Note: the PDK is modified. The flow below ran on IHP SG13G2 with a modified .lib file, in which the cells' delays, pin capacitances and power were randomly rescaled. The results are therefore not those of the original IHP SG13G2. The other PDK files (.lef, .gds, wire RC) are unchanged.

[src/rtl/ra_ddr_exerciser.sv]
// Host-side traffic source for the 4R/2W DDR test array: writes a pattern to every
// word, reads it back on all four read ports and reports mismatch statistics.
module ra_ddr_exerciser #(
    parameter int DEPTH  = 64,
    parameter int ADR_W  = 6,
    parameter int DAT_W  = 72,
    parameter int RD_LAT = 2
) (
    input  logic             clk,
    input  logic             reset,
    input  logic             start,
    input  logic [1:0]       pattern_sel,
    output logic             busy,
    output logic             done,
    output logic             pass,
    output logic [7:0]       fail_cnt,
    output logic [ADR_W-1:0] fail_adr,
    output logic [1:0]       fail_port,
    output logic             wr_enb_0,
    output logic             wr_enb_1,
    output logic [ADR_W-1:0] wr_adr_0,
    output logic [ADR_W-1:0] wr_adr_1,
    output logic [DAT_W-1:0] wr_dat_0,
    output logic [DAT_W-1:0] wr_dat_1,
    output logic             rd_enb_0,
    output logic             rd_enb_1,
    output logic             rd_enb_2,
    output logic             rd_enb_3,
    output logic [ADR_W-1:0] rd_adr_0,
    output logic [ADR_W-1:0] rd_adr_1,
    output logic [ADR_W-1:0] rd_adr_2,
    output logic [ADR_W-1:0] rd_adr_3,
    input  logic [DAT_W-1:0] rd_dat_0,
    input  logic [DAT_W-1:0] rd_dat_1,
    input  logic [DAT_W-1:0] rd_dat_2,
    input  logic [DAT_W-1:0] rd_dat_3
);

    typedef enum logic [2:0] {IDLE, WRITE, READ, DRAIN, DONE} state_e;

    state_e                        state_q, state_d;
    logic [ADR_W-1:0]              cnt_q, cnt_d;
    logic [1:0]                    pat_q, pat_d;
    logic                          busy_q, busy_d, done_q, done_d, pass_q, pass_d;
    logic [7:0]                    fail_cnt_q, fail_cnt_d;
    logic [ADR_W-1:0]              fail_adr_q, fail_adr_d;
    logic [1:0]                    fail_port_q, fail_port_d;
    logic [1:0]                    wr_enb_q, wr_enb_d;
    logic [1:0][ADR_W-1:0]         wr_adr_q, wr_adr_d;
    logic [1:0][DAT_W-1:0]         wr_dat_q, wr_dat_d;
    logic [3:0]                    rd_enb_q, rd_enb_d;
    logic [3:0][ADR_W-1:0]         rd_adr_q, rd_adr_d;
    logic [RD_LAT-1:0][3:0]        vld_pipe_q;
    logic [RD_LAT-1:0][3:0][ADR_W-1:0] adr_pipe_q;
    logic [3:0][DAT_W-1:0]         rd_dat;
    logic [3:0]                    mis;
    logic [2:0]                    nmis;
    logic [8:0]                    sum;
    logic                          go;

    assign rd_dat = {rd_dat_3, rd_dat_2, rd_dat_1, rd_dat_0};

    function automatic logic [DAT_W-1:0] pat_f(input logic [1:0] sel, input logic [ADR_W-1:0] a);
        logic [DAT_W-1:0] d;
        d = '0;
        case (sel)
            2'd0: d = '0;
            2'd1: d = '1;
            2'd2: for (int i = 0; i < DAT_W; i++) d[i] = (i % 2 == 1) ^ a[0];
            default: d = {(DAT_W/ADR_W){a}};
        endcase
        return d;
    endfunction

    always_comb begin
        state_d = state_q;
        cnt_d   = cnt_q;
        go      = (state_q == IDLE) && start;
        pat_d   = go ? pattern_sel : pat_q;
        case (state_q)
            IDLE:  if (start) begin state_d = WRITE; cnt_d = '0; end
            WRITE: if (cnt_q == ADR_W'(DEPTH/2-1)) begin state_d = READ; cnt_d = '0; end
                   else cnt_d = cnt_q + 1'b1;
            READ:  if (cnt_q == ADR_W'(DEPTH/4-1)) begin state_d = DRAIN; cnt_d = '0; end
                   else cnt_d = cnt_q + 1'b1;
            DRAIN: if (cnt_q == ADR_W'(RD_LAT-1)) begin state_d = DONE; cnt_d = '0; end
                   else cnt_d = cnt_q + 1'b1;
            default: begin state_d = IDLE; cnt_d = '0; end
        endcase

        // Output registers are loaded from the next state so each beat lines up with its state.
        wr_enb_d = '0; wr_adr_d = '0; wr_dat_d = '0;
        rd_enb_d = '0; rd_adr_d = '0;
        if (state_d == WRITE) begin
            for (int w = 0; w < 2; w++) begin
                wr_enb_d[w] = 1'b1;
                wr_adr_d[w] = {cnt_d[ADR_W-2:0], 1'(w)};
                wr_dat_d[w] = pat_f(pat_d, wr_adr_d[w]);
            end
        end
        if (state_d == READ) begin
            for (int n = 0; n < 4; n++) begin
                rd_enb_d[n] = 1'b1;
                rd_adr_d[n] = {cnt_d[ADR_W-3:0], 2'(n)};
            end
        end

        nmis = '0;
        for (int n = 0; n < 4; n++) begin
            mis[n] = vld_pipe_q[RD_LAT-1][n] &&
                     (rd_dat[n] != pat_f(pat_q, adr_pipe_q[RD_LAT-1][n]));
            nmis   = nmis + 3'(mis[n]);
        end
        sum = {1'b0, fail_cnt_q} + 9'(nmis);

        fail_cnt_d  = sum[8] ? 8'hFF : sum[7:0];
        fail_adr_d  = fail_adr_q;
        fail_port_d = fail_port_q;
        // A saturating count never returns to zero, so zero means no mismatch yet this run.
        if (fail_cnt_q == 8'd0) begin
            for (int n = 3; n >= 0; n--) begin
                if (mis[n]) begin
                    fail_adr_d  = adr_pipe_q[RD_LAT-1][n];
                    fail_port_d = 2'(n);
                end
            end
        end
        pass_d = pass_q;
        if (go) begin
            fail_cnt_d = '0; fail_adr_d = '0; fail_port_d = '0; pass_d = 1'b0;
        end else if (state_d == DONE) begin
            pass_d = (fail_cnt_d == 8'd0);
        end
        busy_d = (state_d == WRITE) || (state_d == READ) || (state_d == DRAIN);
        done_d = (state_d == DONE);
    end

    always_ff @(posedge clk or negedge reset) begin
        if (!reset) begin
            state_q     <= IDLE;
            cnt_q       <= '0;
            pat_q       <= '0;
            busy_q      <= 1'b0;
            done_q      <= 1'b0;
            pass_q      <= 1'b0;
            fail_cnt_q  <= '0;
            fail_adr_q  <= '0;
            fail_port_q <= '0;
            wr_enb_q    <= '0;
            wr_adr_q    <= '0;
            wr_dat_q    <= '0;
            rd_enb_q    <= '0;
            rd_adr_q    <= '0;
            vld_pipe_q  <= '0;
            adr_pipe_q  <= '0;
        end else begin
            state_q     <= state_d;
            cnt_q       <= cnt_d;
            pat_q       <= pat_d;
            busy_q      <= busy_d;
            done_q      <= done_d;
            pass_q      <= pass_d;
            fail_cnt_q  <= fail_cnt_d;
            fail_adr_q  <= fail_adr_d;
            fail_port_q <= fail_port_d;
            wr_enb_q    <= wr_enb_d;
            wr_adr_q    <= wr_adr_d;
            wr_dat_q    <= wr_dat_d;
            rd_enb_q    <= rd_enb_d;
            rd_adr_q    <= rd_adr_d;
            vld_pipe_q[0] <= rd_enb_q;
            adr_pipe_q[0] <= rd_adr_q;
            for (int i = 1; i < RD_LAT; i++) begin
                vld_pipe_q[i] <= vld_pipe_q[i-1];
                adr_pipe_q[i] <= adr_pipe_q[i-1];
            end
        end
    end

    assign busy      = busy_q;
    assign done      = done_q;
    assign pass      = pass_q;
    assign fail_cnt  = fail_cnt_q;
    assign fail_adr  = fail_adr_q;
    assign fail_port = fail_port_q;
    assign wr_enb_0  = wr_enb_q[0];
    assign wr_enb_1  = wr_enb_q[1];
    assign wr_adr_0  = wr_adr_q[0];
    assign wr_adr_1  = wr_adr_q[1];
    assign wr_dat_0  = wr_dat_q[0];
    assign wr_dat_1  = wr_dat_q[1];
    assign rd_enb_0  = rd_enb_q[0];
    assign rd_enb_1  = rd_enb_q[1];
    assign rd_enb_2  = rd_enb_q[2];
    assign rd_enb_3  = rd_enb_q[3];
    assign rd_adr_0  = rd_adr_q[0];
    assign rd_adr_1  = rd_adr_q[1];
    assign rd_adr_2  = rd_adr_q[2];
    assign rd_adr_3  = rd_adr_q[3];

endmodule
[config.mk]
export PLATFORM = ihp-sg13g2
export DESIGN_NAME = ra_ddr_exerciser
export DESIGN_NICKNAME = d
export VERILOG_FILES = /design/src/rtl/ra_ddr_exerciser.sv
export SDC_FILE = /design/constraint.sdc
export NUM_CORES = 1
export LEC_CHECK = 0
export ABC_CLOCK_PERIOD_IN_PS = 2900
export BUFFER_PORTS_ARGS = -buffer_cell sg13g2_buf_4
export CAP_MARGIN = 15
export CORE_ASPECT_RATIO = 1.1
export CORE_MARGIN = 20
export CORE_UTILIZATION = 30
export DETAILED_ROUTE_END_ITERATION = 12
export LIB_FILES = /design/modified/sg13g2_stdcell_typ_1p20V_25C.lib
export PLACE_DENSITY = 0.65
export SETUP_SLACK_MARGIN = 0.2
export SKIP_CTS_REPAIR_TIMING = 1
export SLEW_MARGIN = 40
export SYNTH_ARGS = -nofsm -noshare
export SYNTH_HDL_FRONTEND = slang
export SYNTH_SLANG_ARGS = --single-unit
[constraint.sdc]
create_clock -name clk -period 2.9 [get_ports clk]
set_input_delay 0.58 -clock clk [delete_from_list [all_inputs] [get_ports clk]]
set_output_delay 0.58 -clock clk [all_outputs]
set_load 0.02 [all_outputs]
[ihp-sg13g2_excerpts/config.mk]
# Excerpt of ihp-sg13g2/config.mk
# The design's config.mk overrides what is set with ?=.
export DONT_USE_CELLS += \
sg13g2_lgcp_1 \
sg13g2_sighold \
sg13g2_slgcp_1 \
sg13g2_dfrbp_2
export IO_PLACER_V ?= Metal2
export IO_PLACER_H ?= Metal3
export CORE_MARGIN ?= 17.5
export PLACE_DENSITY ?= 0.65
export MIN_ROUTING_LAYER    ?= Metal2
export MAX_ROUTING_LAYER    ?= Metal5
[ihp-sg13g2_excerpts/tech.lef]
# Excerpt of ihp-sg13g2/lef/sg13g2_tech.lef
LAYER Metal2
  TYPE ROUTING ;
  DIRECTION VERTICAL ;
  PITCH 0.48 ;
  WIDTH 0.20 ;
END Metal2
LAYER Metal3
  TYPE ROUTING ;
  DIRECTION HORIZONTAL ;
  PITCH 0.42 ;
  WIDTH 0.20 ;
END Metal3
LAYER Metal4
  TYPE ROUTING ;
  DIRECTION VERTICAL ;
  PITCH 0.48 ;
  WIDTH 0.20 ;
END Metal4
LAYER Metal5
  TYPE ROUTING ;
  DIRECTION HORIZONTAL ;
  PITCH 0.42 ;
  WIDTH 0.20 ;
END Metal5
# Excerpt of ihp-sg13g2/lef/sg13g2_stdcell.lef
SITE CoreSite
  CLASS CORE ;
  SIZE 0.48 BY 3.78 ;
END CoreSite
[ihp-sg13g2_excerpts/setRC.tcl]
# Excerpt of ihp-sg13g2/setRC.tcl
# Resistance in kohm and capacitance in pF, per um of wire. Final timing uses extracted values instead.
set_layer_rc -layer Metal2 -resistance 2.53519E-03 -capacitance 1.69121E-04
set_layer_rc -layer Metal3 -resistance 1.54329E-03 -capacitance 1.82832E-04
set_layer_rc -layer Metal4 -resistance 6.31424E-04 -capacitance 1.66454E-04
set_layer_rc -layer Metal5 -resistance 6.84051E-04 -capacitance 8.57431E-05
set_wire_rc -signal -resistance 2.07259E-03 -capacitance 1.73072E-04
set_wire_rc -clock -resistance 2.48603E-03 -capacitance 1.44812E-04
[ihp-sg13g2_excerpts/modified/cells.lib]
/* modified .lib (not the original values) */
/* An excerpt, not the whole library; the values are the modified ones that the flow read. Cells:
   for some kinds of gate, the type with the most total area after synthesis. It also covers part of
   the worst setup path after synthesis. Some of that path's arcs have their delay table, with only
   the index points near the path's slews and loads. Of an arc's conditions, only those that set its
   delay on the path are kept. The other tables are samples, cut to their first index points. Other
   cells, attributes and tables are omitted. */
/* /design/modified/sg13g2_stdcell_typ_1p20V_25C.lib (modified) */
library (sg13g2_stdcell_typ_1p20V_25C) {
  delay_model : table_lookup;
  capacitive_load_unit (1,pf);
  leakage_power_unit : "1pW";
  time_unit : "1ns";
  voltage_unit : "1V";
  nom_voltage : 1.2;
  power_lut_template (POWER_7x7ds1) {
    variable_1 : input_transition_time;
    variable_2 : total_output_net_capacitance;
  }
  lu_table_template (TIMING_DELAY_7x7ds1) {
    variable_1 : input_net_transition;
    variable_2 : total_output_net_capacitance;
  }
  power_lut_template (passive_POWER_7x1ds1) {
    variable_1 : input_transition_time;
  }
  cell (sg13g2_a21oi_1) {
    area : 9.072;
    cell_leakage_power : 43.5013;
    pin (Y) {
      direction : "output";
      function : "!((A1*A2)+B1)";
    }
    pin (A1) {
      direction : "input";
      capacitance : 0.00265225;
    }
    pin (A2) {
      direction : "input";
      capacitance : 0.00268355;
    }
    pin (B1) {
      direction : "input";
      capacitance : 0.0025329;
    }
  }
  cell (sg13g2_a221oi_1) {
    area : 14.5152;
    pin (Y) {
      direction : "output";
      function : "!((A1*A2)+(B1*B2)+C1)";
      timing () {
        related_pin : "C1";
        timing_sense : negative_unate;
        timing_type : combinational;
        when : "(!A1 * !A2 * B1 * !B2)";
        cell_fall (TIMING_DELAY_7x7ds1) {
          index_1 ("0.0186, 0.0966, 0.174");
          index_2 ("0.001, 0.0234");
          values ( \
            "0.028941, 0.088158", \
            "0.0577831, 0.141728", \
            "0.0733621, 0.182099" \
          );
        }
      }
    }
    pin (A1) {
      direction : "input";
      capacitance : 0.00261056;
    }
    pin (A2) {
      direction : "input";
      capacitance : 0.00264217;
    }
    pin (B1) {
      direction : "input";
      capacitance : 0.00257359;
    }
    pin (B2) {
      direction : "input";
      capacitance : 0.00265812;
    }
    pin (C1) {
      direction : "input";
      capacitance : 0.00251319;
    }
  }
  cell (sg13g2_and4_1) {
    area : 14.5152;
    cell_leakage_power : 65.3209;
    pin (X) {
      direction : "output";
      function : "(A*B*C*D)";
      timing () {
        related_pin : "C";
        timing_sense : positive_unate;
        timing_type : combinational;
        cell_rise (TIMING_DELAY_7x7ds1) {
          index_1 ("0.0186, 0.0966, 0.174");
          index_2 ("0.001, 0.0234");
          values ( \
            "0.160099, 0.258293", \
            "0.193502, 0.292037", \
            "0.218962, 0.318851" \
          );
        }
      }
    }
    pin (A) {
      direction : "input";
      capacitance : 0.002038;
    }
    pin (B) {
      direction : "input";
      capacitance : 0.00214638;
    }
    pin (C) {
      direction : "input";
      capacitance : 0.00214242;
    }
    pin (D) {
      direction : "input";
      capacitance : 0.00214927;
    }
  }
  cell (sg13g2_buf_1) {
    area : 7.2576;
    cell_leakage_power : 70.6029;
    pin (X) {
      direction : "output";
      function : "A";
      internal_power () {
        related_pin : "A";
        rise_power (POWER_7x7ds1) {
          index_1 ("0.0186, 0.0966");
          index_2 ("0.001, 0.0234");
          values ( \
            "0.00480011, 0.00514451", \
            "0.00457216, 0.00485445" \
          );
        }
      }
    }
    pin (A) {
      direction : "input";
      capacitance : 0.00258026;
    }
  }
  cell (sg13g2_buf_4) {
    area : 14.5152;
    pin (X) {
      direction : "output";
      function : "A";
      timing () {
        related_pin : "A";
        timing_sense : positive_unate;
        timing_type : combinational;
        cell_fall (TIMING_DELAY_7x7ds1) {
          index_1 ("0.0186, 0.0966, 0.174");
          index_2 ("0.001, 0.0936");
          values ( \
            "0.0555757, 0.112715", \
            "0.0888621, 0.146899", \
            "0.110827, 0.170721" \
          );
        }
      }
    }
    pin (A) {
      direction : "input";
      capacitance : 0.00422045;
    }
  }
  cell (sg13g2_dfrbpq_1) {
    area : 48.9888;
    cell_leakage_power : 433.939;
    pin (Q) {
      direction : "output";
      function : "IQ";
      timing () {
        related_pin : "CLK";
        timing_sense : non_unate;
        timing_type : rising_edge;
        cell_rise (TIMING_DELAY_7x7ds1) {
          index_1 ("0.0186, 0.0966, 0.174");
          index_2 ("0.001, 0.0234, 0.039");
          values ( \
            "0.143807, 0.203832, 0.243682", \
            "0.178372, 0.238926, 0.278883", \
            "0.201988, 0.26243, 0.302377" \
          );
        }
      }
    }
    pin (CLK) {
      direction : "input";
      capacitance : 0.00224344;
      internal_power () {
        rise_power (passive_POWER_7x1ds1) {
          index_1 ("0.0186, 0.0966, 0.174");
          values ( \
            "0.0102735, 0.00991427, 0.00993882" \
          );
        }
      }
    }
    pin (D) {
      direction : "input";
      capacitance : 0.00114989;
    }
    pin (RESET_B) {
      direction : "input";
      capacitance : 0.00412019;
    }
    ff (IQ,IQN) {
      clear : "RESET_B'";
      clocked_on : "CLK";
      next_state : "D";
    }
  }
  cell (sg13g2_inv_1) {
    area : 5.4432;
    cell_leakage_power : 38.432;
    pin (Y) {
      direction : "output";
      function : "!(A)";
      timing () {
        related_pin : "A";
        timing_sense : negative_unate;
        timing_type : combinational;
        cell_rise (TIMING_DELAY_7x7ds1) {
          index_1 ("0.0186, 0.0966, 0.174");
          index_2 ("0.001, 0.0234");
          values ( \
            "0.0148066, 0.0611258", \
            "0.02868, 0.0917129", \
            "0.0356107, 0.115942" \
          );
        }
      }
    }
    pin (A) {
      direction : "input";
      capacitance : 0.00278143;
    }
  }
  cell (sg13g2_mux2_1) {
    area : 18.144;
    cell_leakage_power : 96.0722;
    pin (X) {
      direction : "output";
      function : "(!S*A0)+(S*A1)";
      timing () {
        related_pin : "A0";
        timing_sense : positive_unate;
        timing_type : combinational;
        cell_rise (TIMING_DELAY_7x7ds1) {
          index_1 ("0.0186, 0.0966");
          index_2 ("0.001, 0.0234");
          values ( \
            "0.0824283, 0.156109", \
            "0.119481, 0.193509" \
          );
        }
      }
    }
    pin (A0) {
      direction : "input";
      capacitance : 0.00214102;
    }
    pin (A1) {
      direction : "input";
      capacitance : 0.00222115;
    }
    pin (S) {
      direction : "input";
      capacitance : 0.00388874;
    }
  }
  cell (sg13g2_nand4_1) {
    area : 10.8864;
    cell_leakage_power : 73.2574;
    pin (Y) {
      direction : "output";
      function : "!(A*B*C*D)";
      timing () {
        related_pin : "D";
        timing_sense : negative_unate;
        timing_type : combinational;
        cell_fall (TIMING_DELAY_7x7ds1) {
          index_1 ("0.0186, 0.0966, 0.174");
          index_2 ("0.001, 0.0234");
          values ( \
            "0.0547512, 0.172187", \
            "0.071804, 0.19139", \
            "0.08349, 0.206868" \
          );
        }
      }
      internal_power () {
        related_pin : "D";
        rise_power (POWER_7x7ds1) {
          index_1 ("0.0186, 0.0966, 0.174");
          index_2 ("0.001, 0.0234, 0.039");
          values ( \
            "0.0028481, 0.00280235, 0.00279909", \
            "0.00260136, 0.00270083, 0.0026386", \
            "0.00262898, 0.00263291, 0.0026638" \
          );
        }
      }
    }
    pin (A) {
      direction : "input";
      capacitance : 0.00321555;
    }
    pin (B) {
      direction : "input";
      capacitance : 0.00337158;
    }
    pin (C) {
      direction : "input";
      capacitance : 0.00339256;
    }
    pin (D) {
      direction : "input";
      capacitance : 0.00335926;
    }
  }
  cell (sg13g2_nor4_1) {
    area : 10.8864;
    cell_leakage_power : 66.8404;
    pin (Y) {
      direction : "output";
      function : "!(A+B+C+D)";
      timing () {
        related_pin : "A";
        timing_sense : negative_unate;
        timing_type : combinational;
        cell_rise (TIMING_DELAY_7x7ds1) {
          index_1 ("0.0186, 0.0966, 0.174");
          index_2 ("0.001, 0.0234, 0.039");
          values ( \
            "0.0787916, 0.260169, 0.38486", \
            "0.0959895, 0.277898, 0.402903", \
            "0.107448, 0.291028, 0.416281" \
          );
        }
      }
    }
    pin (A) {
      direction : "input";
      capacitance : 0.00328543;
    }
    pin (B) {
      direction : "input";
      capacitance : 0.0033033;
    }
    pin (C) {
      direction : "input";
      capacitance : 0.00326956;
    }
    pin (D) {
      direction : "input";
      capacitance : 0.00311585;
    }
  }
  cell (sg13g2_o21ai_1) {
    area : 9.072;
    cell_leakage_power : 53.1888;
    pin (Y) {
      direction : "output";
      function : "!((A1+A2)*B1)";
      timing () {
        related_pin : "A1";
        timing_sense : negative_unate;
        timing_type : combinational;
        cell_rise (TIMING_DELAY_7x7ds1) {
          index_1 ("0.0186, 0.0966");
          index_2 ("0.001, 0.0234, 0.039");
          values ( \
            "0.0441154, 0.147594, 0.218449", \
            "0.0629299, 0.168981, 0.240024" \
          );
        }
      }
    }
    pin (A1) {
      direction : "input";
      capacitance : 0.0034727;
    }
    pin (A2) {
      direction : "input";
      capacitance : 0.00344082;
    }
    pin (B1) {
      direction : "input";
      capacitance : 0.00330592;
    }
  }
  cell (sg13g2_or2_1) {
    area : 9.072;
    pin (X) {
      direction : "output";
      function : "(A+B)";
      timing () {
        related_pin : "B";
        timing_sense : positive_unate;
        timing_type : combinational;
        cell_fall (TIMING_DELAY_7x7ds1) {
          index_1 ("0.0186, 0.0966, 0.174");
          index_2 ("0.001, 0.0234");
          values ( \
            "0.0946179, 0.165875", \
            "0.129775, 0.201983", \
            "0.154709, 0.228584" \
          );
        }
      }
    }
    pin (A) {
      direction : "input";
      capacitance : 0.00274031;
    }
    pin (B) {
      direction : "input";
      capacitance : 0.0025498;
    }
  }
  cell (sg13g2_or4_1) {
    area : 14.5152;
    cell_leakage_power : 100.528;
    pin (X) {
      direction : "output";
      function : "(A+B+C+D)";
      timing () {
        related_pin : "B";
        timing_sense : positive_unate;
        timing_type : combinational;
        cell_fall (TIMING_DELAY_7x7ds1) {
          index_1 ("0.0186, 0.0966");
          index_2 ("0.001, 0.0234");
          values ( \
            "0.199458, 0.295084", \
            "0.228636, 0.324435" \
          );
        }
      }
    }
    pin (A) {
      direction : "input";
      capacitance : 0.00287251;
    }
    pin (B) {
      direction : "input";
      capacitance : 0.00277184;
    }
    pin (C) {
      direction : "input";
      capacitance : 0.00273547;
    }
    pin (D) {
      direction : "input";
      capacitance : 0.00264434;
    }
  }
  cell (sg13g2_tielo) {
    area : 7.2576;
    cell_leakage_power : 24.2962;
    pin (L_LO) {
      direction : "output";
      function : "0";
    }
  }
  cell (sg13g2_xnor2_1) {
    area : 14.5152;
    cell_leakage_power : 128.546;
    pin (Y) {
      direction : "output";
      function : "!(A^B)";
      timing () {
        related_pin : "A";
        timing_sense : non_unate;
        timing_type : combinational;
        cell_rise (TIMING_DELAY_7x7ds1) {
          index_1 ("0.0186, 0.0966, 0.174");
          index_2 ("0.001, 0.0234");
          values ( \
            "0.0380773, 0.13049", \
            "0.0573565, 0.153008", \
            "0.069333, 0.172457" \
          );
        }
      }
    }
    pin (A) {
      direction : "input";
      capacitance : 0.004385;
    }
    pin (B) {
      direction : "input";
      capacitance : 0.00396888;
    }
  }
}
(results with the modified .lib)
# Use of the excerpt's cells after synthesis
# cell count total_area_um2
set synth_cells_by_type {}
lappend synth_cells_by_type {dfrbpq_1 62 3037.3}
lappend synth_cells_by_type {buf_1 174 1262.8}
lappend synth_cells_by_type {nand4_1 66 718.5}
lappend synth_cells_by_type {nor4_1 62 675.0}
lappend synth_cells_by_type {o21ai_1 38 344.7}
lappend synth_cells_by_type {mux2_1 16 290.3}
lappend synth_cells_by_type {or4_1 16 232.2}
lappend synth_cells_by_type {a21oi_1 21 190.5}
lappend synth_cells_by_type {a221oi_1 11 159.7}
lappend synth_cells_by_type {and4_1 10 145.2}
lappend synth_cells_by_type {inv_1 24 130.6}
lappend synth_cells_by_type {xnor2_1 9 130.6}
lappend synth_cells_by_type {buf_4 5 72.6}
lappend synth_cells_by_type {or2_1 7 63.5}
lappend synth_cells_by_type {tielo 1 7.3}
lappend synth_cells_by_type {{types not in the excerpt (20)} 210 1937.5}
lappend synth_cells_by_type {total 732 9398.3}

# Cell delays on the worst setup path before layout
# OpenSTA, ideal clock, no wires.
dict set report synth_path_start {
  path_type {input to register}
  port_arrival_ns 0.5800
}
# cell arc edges in_slew_ns fanout load_pF cell_delay_ns
set synth_path_arcs {}
lappend synth_path_arcs {nand4_1 {D -> Y} {rise -> fall} 0.0000 1 0.0027 0.0597}
lappend synth_path_arcs {or4_1 {B -> X} {fall -> fall} 0.0450 1 0.0026 0.2162}
lappend synth_path_arcs {a221oi_1 {B2 -> Y} {fall -> rise} 0.0449 2 0.0057 0.1829}
lappend synth_path_arcs {and4_1 {D -> X} {rise -> rise} 0.1621 1 0.0044 0.2334}
lappend synth_path_arcs {buf_4 {A -> X} {rise -> rise} 0.0550 6 0.0177 0.0926}
lappend synth_path_arcs {and4_1 {C -> X} {rise -> rise} 0.0324 1 0.0026 0.1729}
lappend synth_path_arcs {a221oi_1 {C1 -> Y} {rise -> fall} 0.0463 2 0.0053 0.0522}
lappend synth_path_arcs {and3_1 {B -> X} {fall -> fall} 0.0928 1 0.0040 0.1282}
lappend synth_path_arcs {buf_4 {A -> X} {fall -> fall} 0.0314 8 0.0251 0.0759}
lappend synth_path_arcs {or2_1 {B -> X} {fall -> fall} 0.0305 3 0.0078 0.1216}
lappend synth_path_arcs {a221oi_1 {B2 -> Y} {fall -> rise} 0.0472 1 0.0011 0.1371}
dict set report synth_capture {
  arrival_time_ns 2.0528
  t_required_ns 2.7700
  slack_ns 0.7172
}

(results with the modified .lib)
==> metrics.md <==
| Metric | Value |
|---|---|
| Via count | 6,393 |
| Reg-to-Reg Start | vld_pipe_q[6] |
| Area growth from synthesis to layout | 71.7% |
| Post-Syn Instances | 732 |
| Post-DP HPWL | 34,600 um |
| TAP cells | 0 |
| Die area | 47,100 um2 |
| # clock sinks | 62 |
| Die X-Extent | 209 um |
| Synthesized area | 9400 um2 |
| Seq cells post-synth | 62 |
| Arrival time at the worst endpoint | 2.57 ns |
| # rows | 48 |
| Root buffer cell | buf_8 |
| Failing checks | max-fanout violations |
| Max Slew Vio Count | 0 |
| Critical Path Start | vld_pipe_q[6] |
| # IOs | 498 |
| IO buf count | 492 |
| First-pass GRT wire length | 52,400 um |
| Class of the worst hold path | flip-flop to flip-flop |
| HP Start | adr_pipe_q[22] |
| Core area | 30,600 um2 |
| Yosys top cell by area | dfrbpq_1 |
| Top-area cell type share of the netlist area | 0.323 |
| Synth cell types | 35 |
| TritonRoute pass-1 iters | 4 |
| Remaining antenna violation count after routing | 0 |
| Final Hold Vio Count | 0 |
| Worst Path Class, Setup | flip-flop to flip-flop |
| Cell Pwr Density | 277 nW/um2 |
| Top post-synthesis cells by area | dfrbpq_1 32%, buf_1 13%, nand4_1 7.6% |
| Vias in the first global route | 6,548 |
| WL Metal4 | 587 um |
| Synthesis warning total | 1 |
| Minimum clock period | 2.44 ns |
| Diode count | 0 |
| RSZ-0062 raised after global routing | false |
| Metal2 wire length | 20,000 um |
| Reg2reg setup slack | 0.46 ns |
| Largest net degree at the start of global routing | 17 |
| Placer Congestion | 0.589 |
| Global-route usage over all layers | 0.102 |
| Total Nets Final | 1,387 |
| Relative slew slack | 0.870 |
| Clock Path Buffers | 2 |
| Clock Latency Late Sink | 0.27 ns |
| Final worst-path cycle share | 0.840 |
| Max-fanout violation count | 1 |
| Worst-Margin Slew | 0.326 ns |
| Fillers | 1,778 |
| Die Ht | 226 um |
| Reg clk slew, reported paths | 0.02 ns |
| Initial antenna violation count | 0 |
| CTS Buf Count | 17 |
| Sequential fraction of the synthesis area | 0.323 |
| Max Cap Viol | 0 |
| Initial Utilization | 0.307 |
| Status | finished with violations |
| Critical path peak fanout | 8 |
| Total power | 4.48 mW |
| Residual DRC | 0 |
| TritonCTS clock tree | done |
| Vias per std cell | 5.84 |
| Fmax | 0.410 GHz |
| Required time of the critical path | 3.03 ns |
| Metal3 WL | 17,400 um |
| Fin Clk Skew | 0.0102 ns |
| Worst setup EP type | flip-flop |
| Gr ovfl total | 0 |
| Maximum VDD drop | 7.22 mV |
| Syn avg cell area | 12.8 um2 |
| Routed WL per cell | 34.8 um |
| DRT iter0 DRCs | 289 |
| Share of layout cells above drive strength 1 | 0.471 |
| Leakage | 508 nW |
| Type of origin of the critical path | flip-flop |
| Final TNS setup | 0 ns |
| H-tree levels | 4 |
| Final setup violation count | 0 |
| Drt total wl | 38,000 um |
final timing paths:
check	cells past startpoint	end
max	10	fail_cnt[3]
min	0	adr_pipe_q[46]
max reg2reg	10	fail_cnt[3]
min reg2reg	0	adr_pipe_q[46]
max in group asynchronous	5	adr_pipe_q[44]
min in group asynchronous	1	wr_dat_0[37]
kinds of logic (layout without fill, tap and decap cells):
logic type	Yosys count	count (layout)	synth area share
compound gates	85	85	0.0932
mux	16	16	0.0309
flops	62	62	0.323
buf+inv	207	565	0.164
xor+xnor	11	11	0.0170
simple gates	350	350	0.370
other cells	1	5	0.000772
power breakdown:
part | internal (mW) | total, mW | switching (mW)
clock network | 0.697 | 1.00 | 0.303
registers | 1.26 | 1.38 | 0.120
logic | 0.962 | 2.10 | 1.14
total | 2.92 | 4.48 | 1.56
layout make-up:
type	instances	area, um2	area share
multi-input cells	462	4810	0.298
flip-flops and latches	62	3040	0.188
clock buffers	19	764	0.0473
repair buffers	522	7360	0.456
tie cells	5	36.3	0.00225
inverters	24	131	0.00810
per-stage QoR:
stage	std cells	hold slack, ns	setup slack [ns]	cell area (um2)	util
floorplan	736	0.168	0.717	9430	-
global placement	1075	0.168	0.387	15400	0.503
detailed placement	1075	0.168	0.343	15400	0.503
CTS	1094	0.167	0.459	16100	0.528
global route	1094	0.171	0.255	16100	0.528
finish	1094	0.174	0.463	16100	0.528
placed cells by master (no fill, tap or decap), types with 10 or more instances in the layout:
master	synthesis	layout
buf_4	5	492
nand4_1	66	66
nor4_1	62	62
dfrbpq_1	62	62
nor2_1	49	49
o21ai_1	38	38
nand2_1	32	32
buf_1	174	32
nand3_1	30	30
inv_1	24	24
nor3_1	23	23
a21oi_1	21	21
or4_1	16	16
mux2_1	16	16
buf_16	0	16
nand2b_1	15	15
a221oi_1	11	11
and2_1	10	10
and4_1	10	10
Yosys cell counts (all sizes together):
library cell and number:
or2 7, nor3 23, nor2b 9, mux2 16
or3 4, nand4 66, nor4 63, or4 16
dfrbpq 62, and3 8, nand2 34, nand3b 5
nand2b 15, and4 10, xnor2 9, nand3 30
tielo 1, buf 183, o21ai 38, a21o 7
inv 24, a22oi 7, nor2 49, and2 11
a21oi 22, a221oi 11, xor2 2
state kept, by name, indices dropped and copies added (netlist names), 2 cells and up:
signal,count
adr_pipe_q,8
state_q,2
fail_cnt,8
wr_adr_0,2
cnt_q,6
fail_port,2
vld_pipe_q,2
wr_dat_1,6
rd_adr_3,3
fail_adr,6
pat_q,2
wr_adr_1,4
wr_dat_0,6
critical path: stages, from the launching register on:
cell      delay (ns)
dfrbpq_1        0.25
a21o_2          0.18
o21ai_1         0.12
or4_1           0.27
a221oi_1        0.22
and4_1          0.38
and4_1          0.24
a221oi_1        0.06
and3_1          0.23
or2_1           0.19
a221oi_1        0.16
metal layers:
metal / global-route usage / share of wire / vias to the layer above
Metal1: - / - / 3305
Metal2: 0.252 / 0.53 / 2983
Metal5: 0 / 0 / -
Metal3: 0.164 / 0.46 / 105
Metal4: 0 / 0.015 / 0
No activity file was read; power rests on OpenSTA's default activity.
